### config.mk
export PLATFORM = ihp-sg13g2
export DESIGN_NAME = sseg_scan_mux
export DESIGN_NICKNAME = d
export VERILOG_FILES = /design/src/rtl/sseg_pkg.sv /design/src/rtl/sseg_decode.sv /design/src/rtl/sseg_scan_mux.sv
export SDC_FILE = /design/constraint.sdc
export NUM_CORES = 1
export LEC_CHECK = 0
export BUFFER_PORTS_ARGS = -buffer_cell sg13g2_buf_2
export CAP_MARGIN = 10
export CORE_ASPECT_RATIO = 0.6
export CORE_MARGIN = 35
export CORE_UTILIZATION = 55
export CTS_CLUSTER_DIAMETER = 80
export DETAILED_ROUTE_END_ITERATION = 10
export GPL_TIMING_DRIVEN = 0
export HOLD_SLACK_MARGIN = 0.1
export PLACE_DENSITY = 0.87
export SLEW_MARGIN = 40
export SYNTH_ARGS = -nofsm -noshare
export SYNTH_HDL_FRONTEND = slang
export SYNTH_HIERARCHICAL = 1
export SYNTH_SLANG_ARGS = --single-unit
### constraint.sdc
create_clock -name clk -period 3.3 [get_ports clk]
set_input_delay 0.66 -clock clk [delete_from_list [all_inputs] [get_ports clk]]
set_output_delay 0.66 -clock clk [all_outputs]
set_load 0.1 [all_outputs]
### src/rtl/sseg_pkg.sv
// Shared seven-segment definitions.
// Segment order is {a,b,c,d,e,f,g,dp}: bit 7 = a, bit 0 = dp.
// Patterns here are active-high; polarity is applied at the output pins.
package sseg_pkg;

    localparam int unsigned SEG_A_BIT  = 7;
    localparam int unsigned SEG_B_BIT  = 6;
    localparam int unsigned SEG_C_BIT  = 5;
    localparam int unsigned SEG_D_BIT  = 4;
    localparam int unsigned SEG_E_BIT  = 3;
    localparam int unsigned SEG_F_BIT  = 2;
    localparam int unsigned SEG_G_BIT  = 1;
    localparam int unsigned SEG_DP_BIT = 0;

    localparam logic [7:0] SEG_0    = 8'hFC;
    localparam logic [7:0] SEG_1    = 8'h60;
    localparam logic [7:0] SEG_2    = 8'hDA;
    localparam logic [7:0] SEG_3    = 8'hF2;
    localparam logic [7:0] SEG_4    = 8'h66;
    localparam logic [7:0] SEG_5    = 8'hB6;
    localparam logic [7:0] SEG_6    = 8'hBE;
    localparam logic [7:0] SEG_7    = 8'hE0;
    localparam logic [7:0] SEG_8    = 8'hFE;
    localparam logic [7:0] SEG_9    = 8'hF6;
    localparam logic [7:0] SEG_DASH = 8'h02;
    localparam logic [7:0] SEG_OFF  = 8'h00;

    // One complete display image: four digits, their decimal points and the
    // leading-zero blanking enable that travels with them.
    typedef struct packed {
        logic [15:0] digits;
        logic [3:0]  dp;
        logic        lz;
    } disp_t;

endpackage

### src/rtl/sseg_decode.sv
// Combinational BCD to seven-segment decoder (active-high pattern).
// Ports:
//   bcd_i  - 4-bit digit; 0xA..0xF render as a dash (segment g)
//   dp_i   - decimal point, OR'd into bit 0
//   seg_o  - {a,b,c,d,e,f,g,dp} pattern
module sseg_decode
    import sseg_pkg::*;
(
    input  logic [3:0] bcd_i,
    input  logic       dp_i,
    output logic [7:0] seg_o
);

    logic [7:0] pat;

    always_comb begin
        pat = SEG_DASH;
        case (bcd_i)
            4'd0:    pat = SEG_0;
            4'd1:    pat = SEG_1;
            4'd2:    pat = SEG_2;
            4'd3:    pat = SEG_3;
            4'd4:    pat = SEG_4;
            4'd5:    pat = SEG_5;
            4'd6:    pat = SEG_6;
            4'd7:    pat = SEG_7;
            4'd8:    pat = SEG_8;
            4'd9:    pat = SEG_9;
            default: pat = SEG_DASH;
        endcase
        seg_o = pat;
        seg_o[SEG_DP_BIT] = pat[SEG_DP_BIT] | dp_i;
    end

endmodule

### src/rtl/sseg_scan_mux.sv
// Four-digit seven-segment scan multiplexer with blanking gap and
// frame-synchronous double buffering.
// Ports:
//   clk, rst    - clock, asynchronous active-high reset
//   digits_in   - four BCD nibbles, [3:0] is digit 0 (rightmost)
//   dp_in       - decimal point per digit
//   lz_blank    - leading-zero blanking enable, captured with digits_in
//   load        - strobe capturing the inputs into the pending buffer
//   pending     - captured image waiting for the next frame boundary
//   frame_tick  - pulse on each display-buffer update cycle
//   an, sseg    - registered anode and segment drives
module sseg_scan_mux
    import sseg_pkg::*;
#(
    parameter int unsigned DIGIT_CYCLES   = 50000,
    parameter int unsigned BLANK_CYCLES   = 500,
    parameter bit          SEG_ACTIVE_LOW = 1'b1,
    parameter bit          AN_ACTIVE_LOW  = 1'b1
) (
    input  logic        clk,
    input  logic        rst,
    input  logic [15:0] digits_in,
    input  logic [3:0]  dp_in,
    input  logic        lz_blank,
    input  logic        load,
    output logic        pending,
    output logic        frame_tick,
    output logic [3:0]  an,
    output logic [7:0]  sseg
);

    localparam int unsigned CntW = (DIGIT_CYCLES > 1) ? $clog2(DIGIT_CYCLES) : 1;
    localparam logic [CntW-1:0] CntMax   = CntW'(DIGIT_CYCLES - 1);
    localparam logic [CntW-1:0] BlankCnt = CntW'(BLANK_CYCLES);
    localparam logic [3:0] AnOff  = AN_ACTIVE_LOW ? 4'hF : 4'h0;
    localparam logic [7:0] SegOff = SEG_ACTIVE_LOW ? ~SEG_OFF : SEG_OFF;

    logic [CntW-1:0] cnt_q, cnt_d;
    logic [1:0]      idx_q, idx_d;
    disp_t           disp_q, disp_d;
    disp_t           pend_q, pend_d;
    logic            pending_q, pending_d;
    logic [3:0]      an_q, an_d;
    logic [7:0]      sseg_q, sseg_d;

    disp_t      in_img;
    logic       apply;
    logic [3:0] cur_nib;
    logic       cur_dp;
    logic [7:0] dec_pat;
    logic [7:0] pat;
    logic [3:0] lead_zero;
    logic [3:0] an_sel;

    assign in_img = '{digits: digits_in, dp: dp_in, lz: lz_blank};
    assign apply  = (cnt_q == '0) && (idx_q == 2'd0);

    // Slot counter, buffers and handshake.
    always_comb begin
        cnt_d     = (cnt_q == CntMax) ? '0 : cnt_q + 1'b1;
        idx_d     = (cnt_q == CntMax) ? idx_q + 2'd1 : idx_q;
        pend_d    = load ? in_img : pend_q;
        pending_d = pending_q;
        disp_d    = disp_q;
        if (apply) begin
            // A load on the boundary itself goes straight to the display.
            if (load) begin
                disp_d = in_img;
            end else if (pending_q) begin
                disp_d = pend_q;
            end
            pending_d = 1'b0;
        end else if (load) begin
            pending_d = 1'b1;
        end
    end

    // Digit n is a leading zero if it and every higher digit are zero;
    // digit 0 always shows.
    always_comb begin
        lead_zero[3] = (disp_q.digits[15:12] == 4'd0);
        lead_zero[2] = lead_zero[3] && (disp_q.digits[11:8] == 4'd0);
        lead_zero[1] = lead_zero[2] && (disp_q.digits[7:4] == 4'd0);
        lead_zero[0] = 1'b0;
    end

    assign cur_nib = disp_q.digits[{idx_q, 2'b00} +: 4];
    assign cur_dp  = disp_q.dp[idx_q];

    sseg_decode u_decode (
        .bcd_i (cur_nib),
        .dp_i  (cur_dp),
        .seg_o (dec_pat)
    );

    always_comb begin
        pat = dec_pat;
        if (disp_q.lz && lead_zero[idx_q]) begin
            pat = SEG_OFF;
            pat[SEG_DP_BIT] = cur_dp;
        end
        an_sel = 4'b0001 << idx_q;
        if (cnt_q < BlankCnt) begin
            an_d   = AnOff;
            sseg_d = SegOff;
        end else begin
            an_d   = AN_ACTIVE_LOW ? ~an_sel : an_sel;
            sseg_d = SEG_ACTIVE_LOW ? ~pat : pat;
        end
    end

    always_ff @(posedge clk or posedge rst) begin
        if (rst) begin
            cnt_q     <= '0;
            idx_q     <= 2'd0;
            disp_q    <= '0;
            pend_q    <= '0;
            pending_q <= 1'b0;
            an_q      <= AnOff;
            sseg_q    <= SegOff;
        end else begin
            cnt_q     <= cnt_d;
            idx_q     <= idx_d;
            disp_q    <= disp_d;
            pend_q    <= pend_d;
            pending_q <= pending_d;
            an_q      <= an_d;
            sseg_q    <= sseg_d;
        end
    end

    assign pending = pending_q;
    // The boundary state is also the reset state, so mask it while reset is held.
    assign frame_tick = apply & ~rst;
    assign an   = an_q;
    assign sseg = sseg_q;

endmodule

# Word level (Yosys, flattened, before mapping)
# Memories as Yosys holds them, arrays and structs flattened.
# Index checks and enable logic that the tools add are counted.
op_classes:
  addsub: 2
  n_mul: 0
  div: 0
  magnitude_cmp: 2
  n_eq_ne: 1
  shifts: 2
  n_mux: 12
  bitwise: 5
  n_reduce_logical: 12
op_table:
  columns: ["cell", "count"]
  rows:
  - ["21-bit 2-to-1 mux", 2]
  - ["16-bit by 1-bit adder with 16-bit output (second input constant)", 1]
  - ["16-bit equality test (second input constant)", 1]
  - ["16-bit zero test", 1]
  - ["16-bit by 9-bit < comparator with 1-bit output (second input constant)", 1]
  - ["16-bit 2-to-1 mux", 1]
  - ["8-bit 2-to-1 mux", 2]
  - ["16-bit by 5-bit indexed part select with 4-bit output", 1]
  - ["4-bit zero test", 3]
  - ["8-bit inverter", 1]
  - ["1-bit binary-select mux with 2-bit select", 2]
  - ["1-bit logical AND", 4]
  - ["1-bit 2-to-1 mux", 4]
  - ["4-bit 2-to-1 mux", 1]
  - ["4-bit inverter", 1]
  - ["2-bit nonzero test", 2]
  - ["1-bit by 2-bit << shifter with 4-bit output (first input constant)", 1]
  - ["2-bit by 3-bit < comparator with 1-bit output (second input constant)", 1]
  - ["2-bit by 1-bit adder with 2-bit output (second input constant)", 1]
  - ["2-bit zero test", 1]
  - ["2-bit AND reduction", 1]
  - ["1-bit AND", 1]
  - ["1-bit inverter", 1]
  - ["1-bit OR (first input constant)", 1]
word_totals:
  ff_bits: 73
  latchBits: 0
  ramBits: 0
  mem_bits_ro: 112
  output_inout_bits: 14
  elab_cells: 48
  memories: 1
mem_list:
  columns: ["name", "depth", "word_bits", "rd", "rd_clocked_by_memory_dff", "wr", "line_no", "text"]
  rows:
  - ["(name not given)", 16, 7, 1, 0, 0, "sseg_decode.sv:18", "case (bcd_i)"]

# Depth between registers and ports, before layout
# Gate-level depths: netlist of the first run.
depth:
  word_depth: 9
  ltp_mapped: 8
  ltp_nobuf: 6

# Modules after synthesis
# The synthesis of the first run kept the hierarchy.
by_module_without_submodules:
  columns: ["mod", "n_inst", "cells_each", "area_per_inst_um2", "seq_area_each_um2"]
  rows:
  - ["sseg_scan_mux", 1, 238, 5680.8, 3576.2]
  - ["sseg_decode", 1, 22, 259.4, 0.0]

# Worst setup path after synthesis of the first run
# No wires, ideal clock.
synth_timing:
  path_kind: "input -> output"
  startpoint: "input port rst"
  endpoint: "output port frame_tick"
  arrival_time_ps: 2274
  t_required_ps: 2640
  path_slack_ps: 366
  path_stages: 2
  n_path_buf: 0
  cell_sequence: "inv_1 > and2_1"
synth_via:
  elab_chain_len: 2
synth_rtl:
  columns: ["element", "line_no", "text"]
  rows:
  - ["from (decl)", "sseg_scan_mux.sv:21", "input logic rst,"]
  - ["1-bit inverter", "sseg_scan_mux.sv:134", "assign frame_tick = apply & ~rst;"]
  - ["1-bit AND", "sseg_scan_mux.sv:134", null]
  - ["to (decl)", "sseg_scan_mux.sv:27", "output logic frame_tick,"]
# Every way passes these cells.

# Worst setup path in the final report of the first run
layout_timing:
  startpoint: "register idx_q[0]"
  endpoint: "output port frame_tick"
layout_via:
  elab_chain_len: 3
layout_rtl:
  columns: ["element", "line_no", "text"]
  rows:
  - ["from (decl)", "sseg_scan_mux.sv:39", "logic [1:0] idx_q, idx_d;"]
  - ["from (signal assigned)", "sseg_scan_mux.sv:123", "idx_q <= idx_d;"]
  - ["2-bit zero test", "sseg_scan_mux.sv:56", "assign apply = (cnt_q == '0) && (idx_q == 2'd0);"]
  - ["1-bit logical AND", "sseg_scan_mux.sv:56", null]
  - ["1-bit AND", "sseg_scan_mux.sv:134", null]
# Every way passes these cells.

==> results of run 1 <==
worst max path at each step:
stage | end | cells after the start
floorplan | frame_tick | 2
global placement | frame_tick | 4
detailed placement | frame_tick | 6
CTS | frame_tick | 7
global route | frame_tick | 7
finish | frame_tick | 7
layer usage:
metal	wire length, um	up-vias	GRT usage (%)	part of all wire [%]
Metal5	0	-	0	0
Metal4	223	0	0.174	2.2
Metal3	5070	29	8.32	51
Metal2	4650	975	9.70	47
Metal1	-	1127	-	-
logic make-up (layout without fill, tap and decap cells):
logic type,after synthesis,after routing,synth area share (%)
AO/OA/AOI/OAI,17,17,3.02
XOR/XNOR,15,15,3.67
buffers and inverters,39,121,5.13
flip-flops,73,73,60.2
multiplexers,51,51,17.3
AND/OR/NAND/NOR,65,65,10.7
through the flow:
stage               cell area [um^2]  total power [mW]  instances  setup WS [ps]
finish                          6860              1.95        342           1080
global route                    6860              2.01        342            959
CTS                             6860              1.97        342           1060
detailed placement              6430              1.36        318           1200
global placement                6280              1.35        297           34.1
floorplan                       5940              1.33        260            366
cell type report:
class                   instances  area (um^2)  share of cell area, %
clock inverters                 7         38.1                  0.556
inverters                      27          147                   2.14
multi-input cells             148         2060                   30.0
clock buffers                  17          392                   5.71
plain buffers                  12          158                   2.30
repair buffers                 58          488                   7.12
flip-flops and latches         73         3580                   52.1
Yosys cell counts:
library cell / instances
buf_2: 3
mux2_2: 2
nand2_1: 8
mux2_1: 44
or2_1: 1
inv_1: 27
and2_1: 6
dfrbpq_1: 73
a21oi_1: 5
o21ai_1: 5
xnor2_1: 13
and4_1: 5
buf_8: 4
nor4_2: 2
buf_1: 5
a221oi_1: 2
xor2_1: 2
and3_1: 2
nor2_1: 9
nand2b_1: 2
nand4_1: 4
nor3_1: 16
a22oi_1: 2
nor4_1: 4
a21o_1: 3
nand3_1: 6
mux4_1: 5
flip-flops by register name, indices dropped and copies added, names as in the netlist:
name	cells
an	4
pend_q	21
pending	1
cnt_q	16
sseg	8
idx_q	2
disp_q	21
where the power goes:
group | internal (mW) | total [mW] | switching, mW
Combinational | 0.0523 | 0.0977 | 0.0453
Clock | 0.371 | 0.606 | 0.235
Sequential | 1.24 | 1.25 | 0.0147
Total | 1.66 | 1.95 | 0.295
==> flow_summary.ini, run 1 <==
[clock_network]
cts_max_level = 4
clkSinkCount = 73
postCtsHoldBufs = 0
cts-root-buf = buf_4
cts_setup_buffers = 0
insertion_delay_ps = 330
cts_buffers = 17
path_clk_slew_ps = 30
cts_resized = 0
tritoncts = built
clockBufferDepth = 2

[worst_setup_path]
regToRegSetupSlack_ps = 1560
required_ps = 2640
endpoint_kind = primary output
worstSetupPathType = reg -> out
cpLargestDelayFamily = buffers and inverters
cp.arrival_ps = 1560
max_stage_delay_ps = 210
path_common_cell = buf_2
critical_path_buf_inv_count = 4
crit_slowest_cell = buf_2
cp_max_fo = 8
r2r-start = idx_q[0]$_DFFE_PP0P_
ff2ff_path_depth = 8
cp-startpoint = idx_q[0]$_DFFE_PP0P_
crit_chain = buf_2 -> buf_1 -> inv_1 -> nand2_1 -> nor3_1 -> and2_1 -> buf_2
startpoint_type = flip-flop
worstReg2RegEnd = disp_q[16]$_DFFE_PP0P_

[die]
dieArea_um2 = 30700
pin_count = 38
dieWidth_um = 204
core_um2 = 10100
tap_cells = 0
rows = 20
die_h_um = 151
start_util_pct = 58.7

[global_routing]
grt_max_degree = 17
grt_pass1_wl_mm = 15.4
grt_use_total_pct = 4.51
gr-total-overflow = 0
antenna_found_initial = 0
grt_pass1_vias = 2381

[cells_and_area]
drive_gt1_share_pct = 19.0
post-route-util_pct = 67.7
insertedDiodeCount = 0
fill_cells = 428
nNetsFinal = 361
layout_common_cells = dfrbpq_1 (73), mux2_1 (44), buf_2 (40)
area_growth_pct = 15.5
mostFrequentLayoutCell = dfrbpq_1

[timing]
fmax_mhz = 451
finalHoldViolations = 0
timing.final.crit_share_pct = 67.2
maxSlewHeadroom_pct = 86.8
finalSetupTns_ps = 0
drv_slew = 0
drv_fanout = 1
timing.hold.ws_ps = 299
skew_ps = 3.84
worst_pin_slew_ps = 330
layout_min_cycle_time_ps = 2220
finalSetupViolCount = 0
rsz0062_at_grt = no

[route]
drt_iter0_drc = 126
dr_total_vias = 2131
antenna_left = 0
first_pass_iters = 4
wl_mm = 9.95
routed_via_density = 6.23
drc_errors = 0
wl_per_cell_um = 29.1

[min_path]
hold_path.class = reg -> reg
whs_endpoint = cnt_q[11]$_DFF_PP0_
hold_depth = 1
hp-start = cnt_q[11]$_DFF_PP0_

[power]
p_leak_nw = 257
worst_ir_drop_vdd_mv = 1.93
p_per_area_nw_per_um2 = 285

[logic_synthesis]
synth_area_leader_cell = dfrbpq_1
synth_cells = 260
synth_warnings = 4
yosysTopAreaCellShare_pct = 60.2
syn-mean-instance-area_um2 = 22.8
syn_nets = 284
synth_area_leaders = dfrbpq_1 (60%), mux2_1 (13%), mux4_1 (3.2%)
ys_ff_latch = 73
ys_seq_area_share_pct = 60.2
synth_area_um2 = 5940
ys_types = 27

[placement]
io_buffers = 37
gp_congestion = 0.503
dp_hpwl_mm = 7.59

[job]
drv_cap = 0

[status]
violations = max-fanout violations
status = complete, but fails checks
(Power assumes the default switching activity.)
==> run 2, diff against run 1 <==
- CORE_UTILIZATION: 55 -> 52
- clock period: 3.3 -> 1.8 ns (I/O delays scaled with it)
==> run 2 against run 1 <==
The flow still finishes with violations (max-fanout violations). Setup slack worse by 1000 ps. Final cell count grew 0.88%. Register-to-register slack worse by 1400 ps. Clock-buffer cell count stayed put. Sequential power increased by 83%. Global-route usage about the same. Power up 83%. Non-clock buffer count increased by 3. Utilization decreased by 4.3 points. Critical path depth is 2 lower. Clock power increased by 83%. Critical path type unchanged.
==> flow_summary.ini, run 2 (synthesized netlist as in run 1, its figures left out) <==
[status]
status = complete, but fails checks
violations = max-fanout violations

[clock_network]
cts-root-buf = buf_4
cts_max_level = 4
insertion_delay_ps = 330
cts_buffers = 17
path_clk_slew_ps = 30
clkSinkCount = 73
tritoncts = built
clockBufferDepth = 2
postCtsHoldBufs = 0

[worst_setup_path]
worstSetupPathType = reg -> out
max_stage_delay_ps = 220
critical_path_buf_inv_count = 1
crit_slowest_cell = nor4_2
endpoint_kind = primary output
cp_max_fo = 4
cp.arrival_ps = 1370
startpoint_type = flip-flop
cpLargestDelayFamily = simple AND/OR/NAND/NOR gates
crit_chain = nor4_2 -> nand4_1 -> nor3_2 -> and2_1 -> buf_8
required_ps = 1440

[route]
routed_via_density = 6.30
drc_errors = 0
antenna_left = 0
dr_total_vias = 2172
wl_per_cell_um = 30.2
first_pass_iters = 4
wl_mm = 10.4
drt_iter0_drc = 119

[global_routing]
use_metal2_pct = 9.56
grt_use_total_pct = 4.49
grt_max_degree = 17
antenna_found_initial = 0
grt_pass1_wl_mm = 16.0
grt_pass1_vias = 2322
grt.metal3_usage_pct = 8.48
metal4_usage_pct = 0
grt-busiest-layer = Metal2
gr-total-overflow = 0

[placement]
gp_congestion = 0.507
dp_hpwl_mm = 7.92
io_buffers = 37
place_ws_ps = -150

[cells_and_area]
area_growth_pct = 16.7
insertedDiodeCount = 0
layout_common_cells = dfrbpq_1 (73), buf_2 (44), mux2_1 (44)
fill_cells = 503
nNetsFinal = 364
post-route-util_pct = 63.4
drive_gt1_share_pct = 21.7
mostFrequentLayoutCell = dfrbpq_1
reg.largest.list = disp_q: 21 flops, pend_q: 21 flops, cnt_q: 16 flops

[die]
core_um2 = 10900
dieWidth_um = 208
die_h_um = 153
tap_cells = 0
dieArea_um2 = 31800
pin_count = 38
rows = 21
start_util_pct = 54.3

[timing]
rsz0062_at_grt = yes
setup_ws_ps = 70.3
drv_slew = 0
finalSetupViolCount = 0
skew_ps = 3.28
layout_min_cycle_time_ps = 1730
finalHoldViolations = 0
worst_pin_slew_ps = 334
timing.final.crit_share_pct = 96.1
drv_fanout = 1
fmax_mhz = 578
maxSlewHeadroom_pct = 86.7

[power]
totalPowerFinal_mw = 3.58
p_per_area_nw_per_um2 = 517
p_leak_nw = 301
worst_ir_drop_vdd_mv = 3.32

[job]
drv_cap = 0

[min_path]
hold_path.class = in -> reg
[run 2: through the flow]
step | TNS [ps] | area [um^2] | hold WS [ps] | instances
after floorplan | 0 | 5940 | 277 | 260
final | 0 | 6930 | 233 | 345
after CTS | 0 | 6890 | 221 | 343
after global placement | -117 | 6280 | 289 | 297
after global routing | -9.86 | 6930 | 208 | 345
after detailed placement | -150 | 6430 | 300 | 318
[run 2: cell type report]
class	count	area, um^2	share of cell area, %
flip-flops and latches	73	3580	51.6
clock buffers	17	392	5.65
inverters	27	149	2.15
multi-input cells	148	2090	30.1
repair buffers	61	533	7.69
plain buffers	12	158	2.28
clock inverters	7	38.1	0.549
[run 2: timing repair]
item | in CTS | in global routing
hold endpoints to repair | 0 | 0
gates resized for setup | 7 | 3
setup endpoints to repair | 1 | 17
pin swaps | 1 | 3
setup buffers | 1 | 2
[run 2: layer usage]
layer,up-vias,part of all wire (%),routed length [um]
Metal5,-,0,0
Metal1,1129,-,-
Metal3,47,50,5230
Metal4,0,2.1,222
Metal2,996,48,4950
[run 2: worst paths after layout]
path                                          start                      to  slack [ps]  cells after the start
worst max register to register  cnt_q[10]$_DFF_PP0_  disp_q[10]$_DFFE_PP0P_         120                      8
min in group asynchronous                       rst   pend_q[2]$_DFFE_PP0P_         340                      3
worst max-delay path            cnt_q[10]$_DFF_PP0_              frame_tick          70                      5
worst min register to register  cnt_q[11]$_DFF_PP0_     cnt_q[11]$_DFF_PP0_         310                      1
max in group asynchronous                       rst  pend_q[17]$_DFFE_PP0P_         770                      6
worst min-delay path                       dp_in[3]   pend_q[4]$_DFFE_PP0P_         230                      2
[run 2: power breakdown]
| part | switching, mW | total (mW) | internal [mW] |
|---|---|---|---|
| sequential | 0.0292 | 2.29 | 2.26 |
| combinational | 0.0842 | 0.181 | 0.0965 |
| clock | 0.427 | 1.11 | 0.680 |
==> run 3, diff against run 2 <==
- CORE_UTILIZATION: 52 -> 55
- TNS_END_PERCENT: default -> 20
- clock period: 1.8 -> 1.6 ns (I/O delays scaled with it)
==> run 3 against run 2 <==
Sequential cell count unchanged. Combinational power up 13%. Global-route usage up 0.22 points. Wire length up 1.7%. Utilization up 6.4 points. Critical endpoint unchanged. The run ends with max-fanout violations, negative setup slack unresolved. Sequential share of layout area down 0.74 points. Largest power group unchanged.
==> flow_summary.ini, run 3 (synthesized netlist as in run 1, its figures left out) <==
[route]
metal4_length_um = 396
antenna_left = 0
wl_per_cell_um = 29.6
wl_mm = 10.6
first_pass_iters = 4
drt_iter0_drc = 147
wl_metal3_mm = 5.27
routed_via_density = 6.28
wl_metal2_mm = 4.91
drc_errors = 0
dr_total_vias = 2241

[worst_setup_path]
critical_path_buf_inv_count = 2
required_ps = 1280
cp_max_fo = 5
crit_chain = nor3_2 -> nand4_1 -> buf_2 -> nor3_2 -> and2_1 -> buf_8
worstReg2RegEnd = sseg[4]$_DFF_PP1_
r2r-start = idx_q[1]$_DFFE_PP0P_
max_stage_delay_ps = 220
endpoint_kind = primary output
regToRegSetupSlack_ps = 60
crit_slowest_cell = dfrbpq_1
cpLargestDelayFamily = simple AND/OR/NAND/NOR gates
worstSetupPathType = reg -> out
path_common_cell = nor3_2
ff2ff_path_depth = 9
cp.arrival_ps = 1300
startpoint_type = flip-flop

[cells_and_area]
drive_gt1_share_pct = 24.6
multi_input_area_um2 = 2100
reg.largest.list = disp_q: 21 flops, pend_q: 21 flops, cnt_q: 16 flops
post-route-util_pct = 69.8
mostFrequentLayoutCell = dfrbpq_1
fill_cells = 414
nNetsFinal = 376
area_growth_pct = 19.0
regArea_um2 = 3590
insertedDiodeCount = 0
layout_common_cells = dfrbpq_1 (64), mux2_1 (44), buf_2 (43)

[timing]
finalSetupTns_ps = -21.9
drv_slew = 0
drv_fanout = 1
timing.final.crit_share_pct = 101
finalHoldViolations = 0
fmax_mhz = 617
layout_min_cycle_time_ps = 1620
setup_ws_ps = -21.9
finalSetupViolCount = 1
maxSlewHeadroom_pct = 86.6
rsz0062_at_grt = yes
skew_ps = 4.36
worst_pin_slew_ps = 336
timing.hold.ws_ps = 190

[clock_network]
insertion_delay_ps = 330
clockBufferDepth = 2
tritoncts = built
postCtsHoldBufs = 0
path_clk_slew_ps = 40
cts_max_level = 4
clkSinkCount = 73
cts_buffers = 17
cts-root-buf = buf_4

[job]
drv_cap = 0

[global_routing]
use_metal2_pct = 10.4
grt.metal3_usage_pct = 8.55
metal4_usage_pct = 0.0578
grt_max_degree = 17
grt-busiest-layer = Metal2
grt_pass1_wl_mm = 16.0
antenna_found_initial = 0
gr-total-overflow = 0
grt_pass1_vias = 2377
grt_use_total_pct = 4.71

[min_path]
hp-start = digits_in[14]
hold_depth = 2
whs_endpoint = pend_q[19]$_DFFE_PP0P_
hold_path.class = in -> reg

[status]
status = complete, but fails checks
violations = max-fanout violations, negative setup slack

[placement]
dp_hpwl_mm = 7.73
gp_congestion = 0.502
place_ws_ps = -142
io_buffers = 37

[die]
start_util_pct = 58.7
core_um2 = 10100
dieWidth_um = 204
rows = 20
dieArea_um2 = 30700
tap_cells = 0
pin_count = 38
die_h_um = 151

[power]
worst_ir_drop_vdd_mv = 11.5
p_per_area_nw_per_um2 = 571
p_leak_nw = 248
run 3: cell types whose count changed in the layout (fill, tap and decap cells not counted), moves of 2 or more:
cell and delta:
buf_1 +11, buf_4 +2, dfrbpq_1 -9, dfrbpq_2 +9
run 3: through the flow:
step / instance area [um^2] / std cells / total power, mW
2_1_floorplan: 5950 / 260 / 2.73
3_3_place_gp: 6280 / 297 / 2.78
3_5_place_dp: 6430 / 318 / 2.80
4_1_cts: 7020 / 353 / 4.05
5_1_grt: 7070 / 357 / 4.15
6_report: 7070 / 357 / 4.04
run 3: worst register-to-register path, stage delays in order (launching register included):
cell,delay [ps]
dfrbpq_1,180
buf_2,90
buf_4,150
mux4_1,260
buf_8,90
buf_1,140
a21o_1,140
a221oi_1,170
inv_1,60
nor3_1,120
run 3: cell type report:
| type | instances | share of cell area, % |
|---|---|---|
| Buffer | 12 | 2.23 |
| Clock inverter | 7 | 0.539 |
| Timing Repair Buffer | 73 | 8.96 |
| Sequential cell | 73 | 50.8 |
| Clock buffer | 17 | 5.55 |
| Multi-Input combinational cell | 148 | 29.7 |
| Inverter | 27 | 2.18 |
run 3: worst max-delay path by stage:
stage	from	end	slack (ps)	depth (start not counted)
finish	cnt_q[5]$_DFF_PP0_	frame_tick	-20	6
global route	cnt_q[5]$_DFF_PP0_	frame_tick	-100	6
CTS	cnt_q[11]$_DFF_PP0_	frame_tick	-30	6
detailed placement	idx_q[0]$_DFFE_PP0P_	disp_q[4]$_DFFE_PP0P_	-140	8
global placement	rst	frame_tick	120	4
floorplan	cnt_q[6]$_DFF_PP0_	frame_tick	240	4
run 3: routing by layer:
layer / vias up / share of wire [%]
Metal5: - / 0
Metal4: 2 / 3.7
Metal3: 71 / 50
Metal2: 1015 / 46
Metal1: 1153 / -
run 3: repair_timing:
action | 4_1_cts | 5_1_grt
setup buffers | 11 | 4
gates resized for setup | 18 | 6
endpoints found under the setup margin | 23 | 18
gates cloned | 0 | 0
pin swaps | 5 | 2
run 3: report_power, final:
group / total [mW] / internal, mW / switching (mW)
combinational: 0.204 / 0.109 / 0.0953
clock: 1.25 / 0.765 / 0.487
sequential: 2.58 / 2.55 / 0.0310
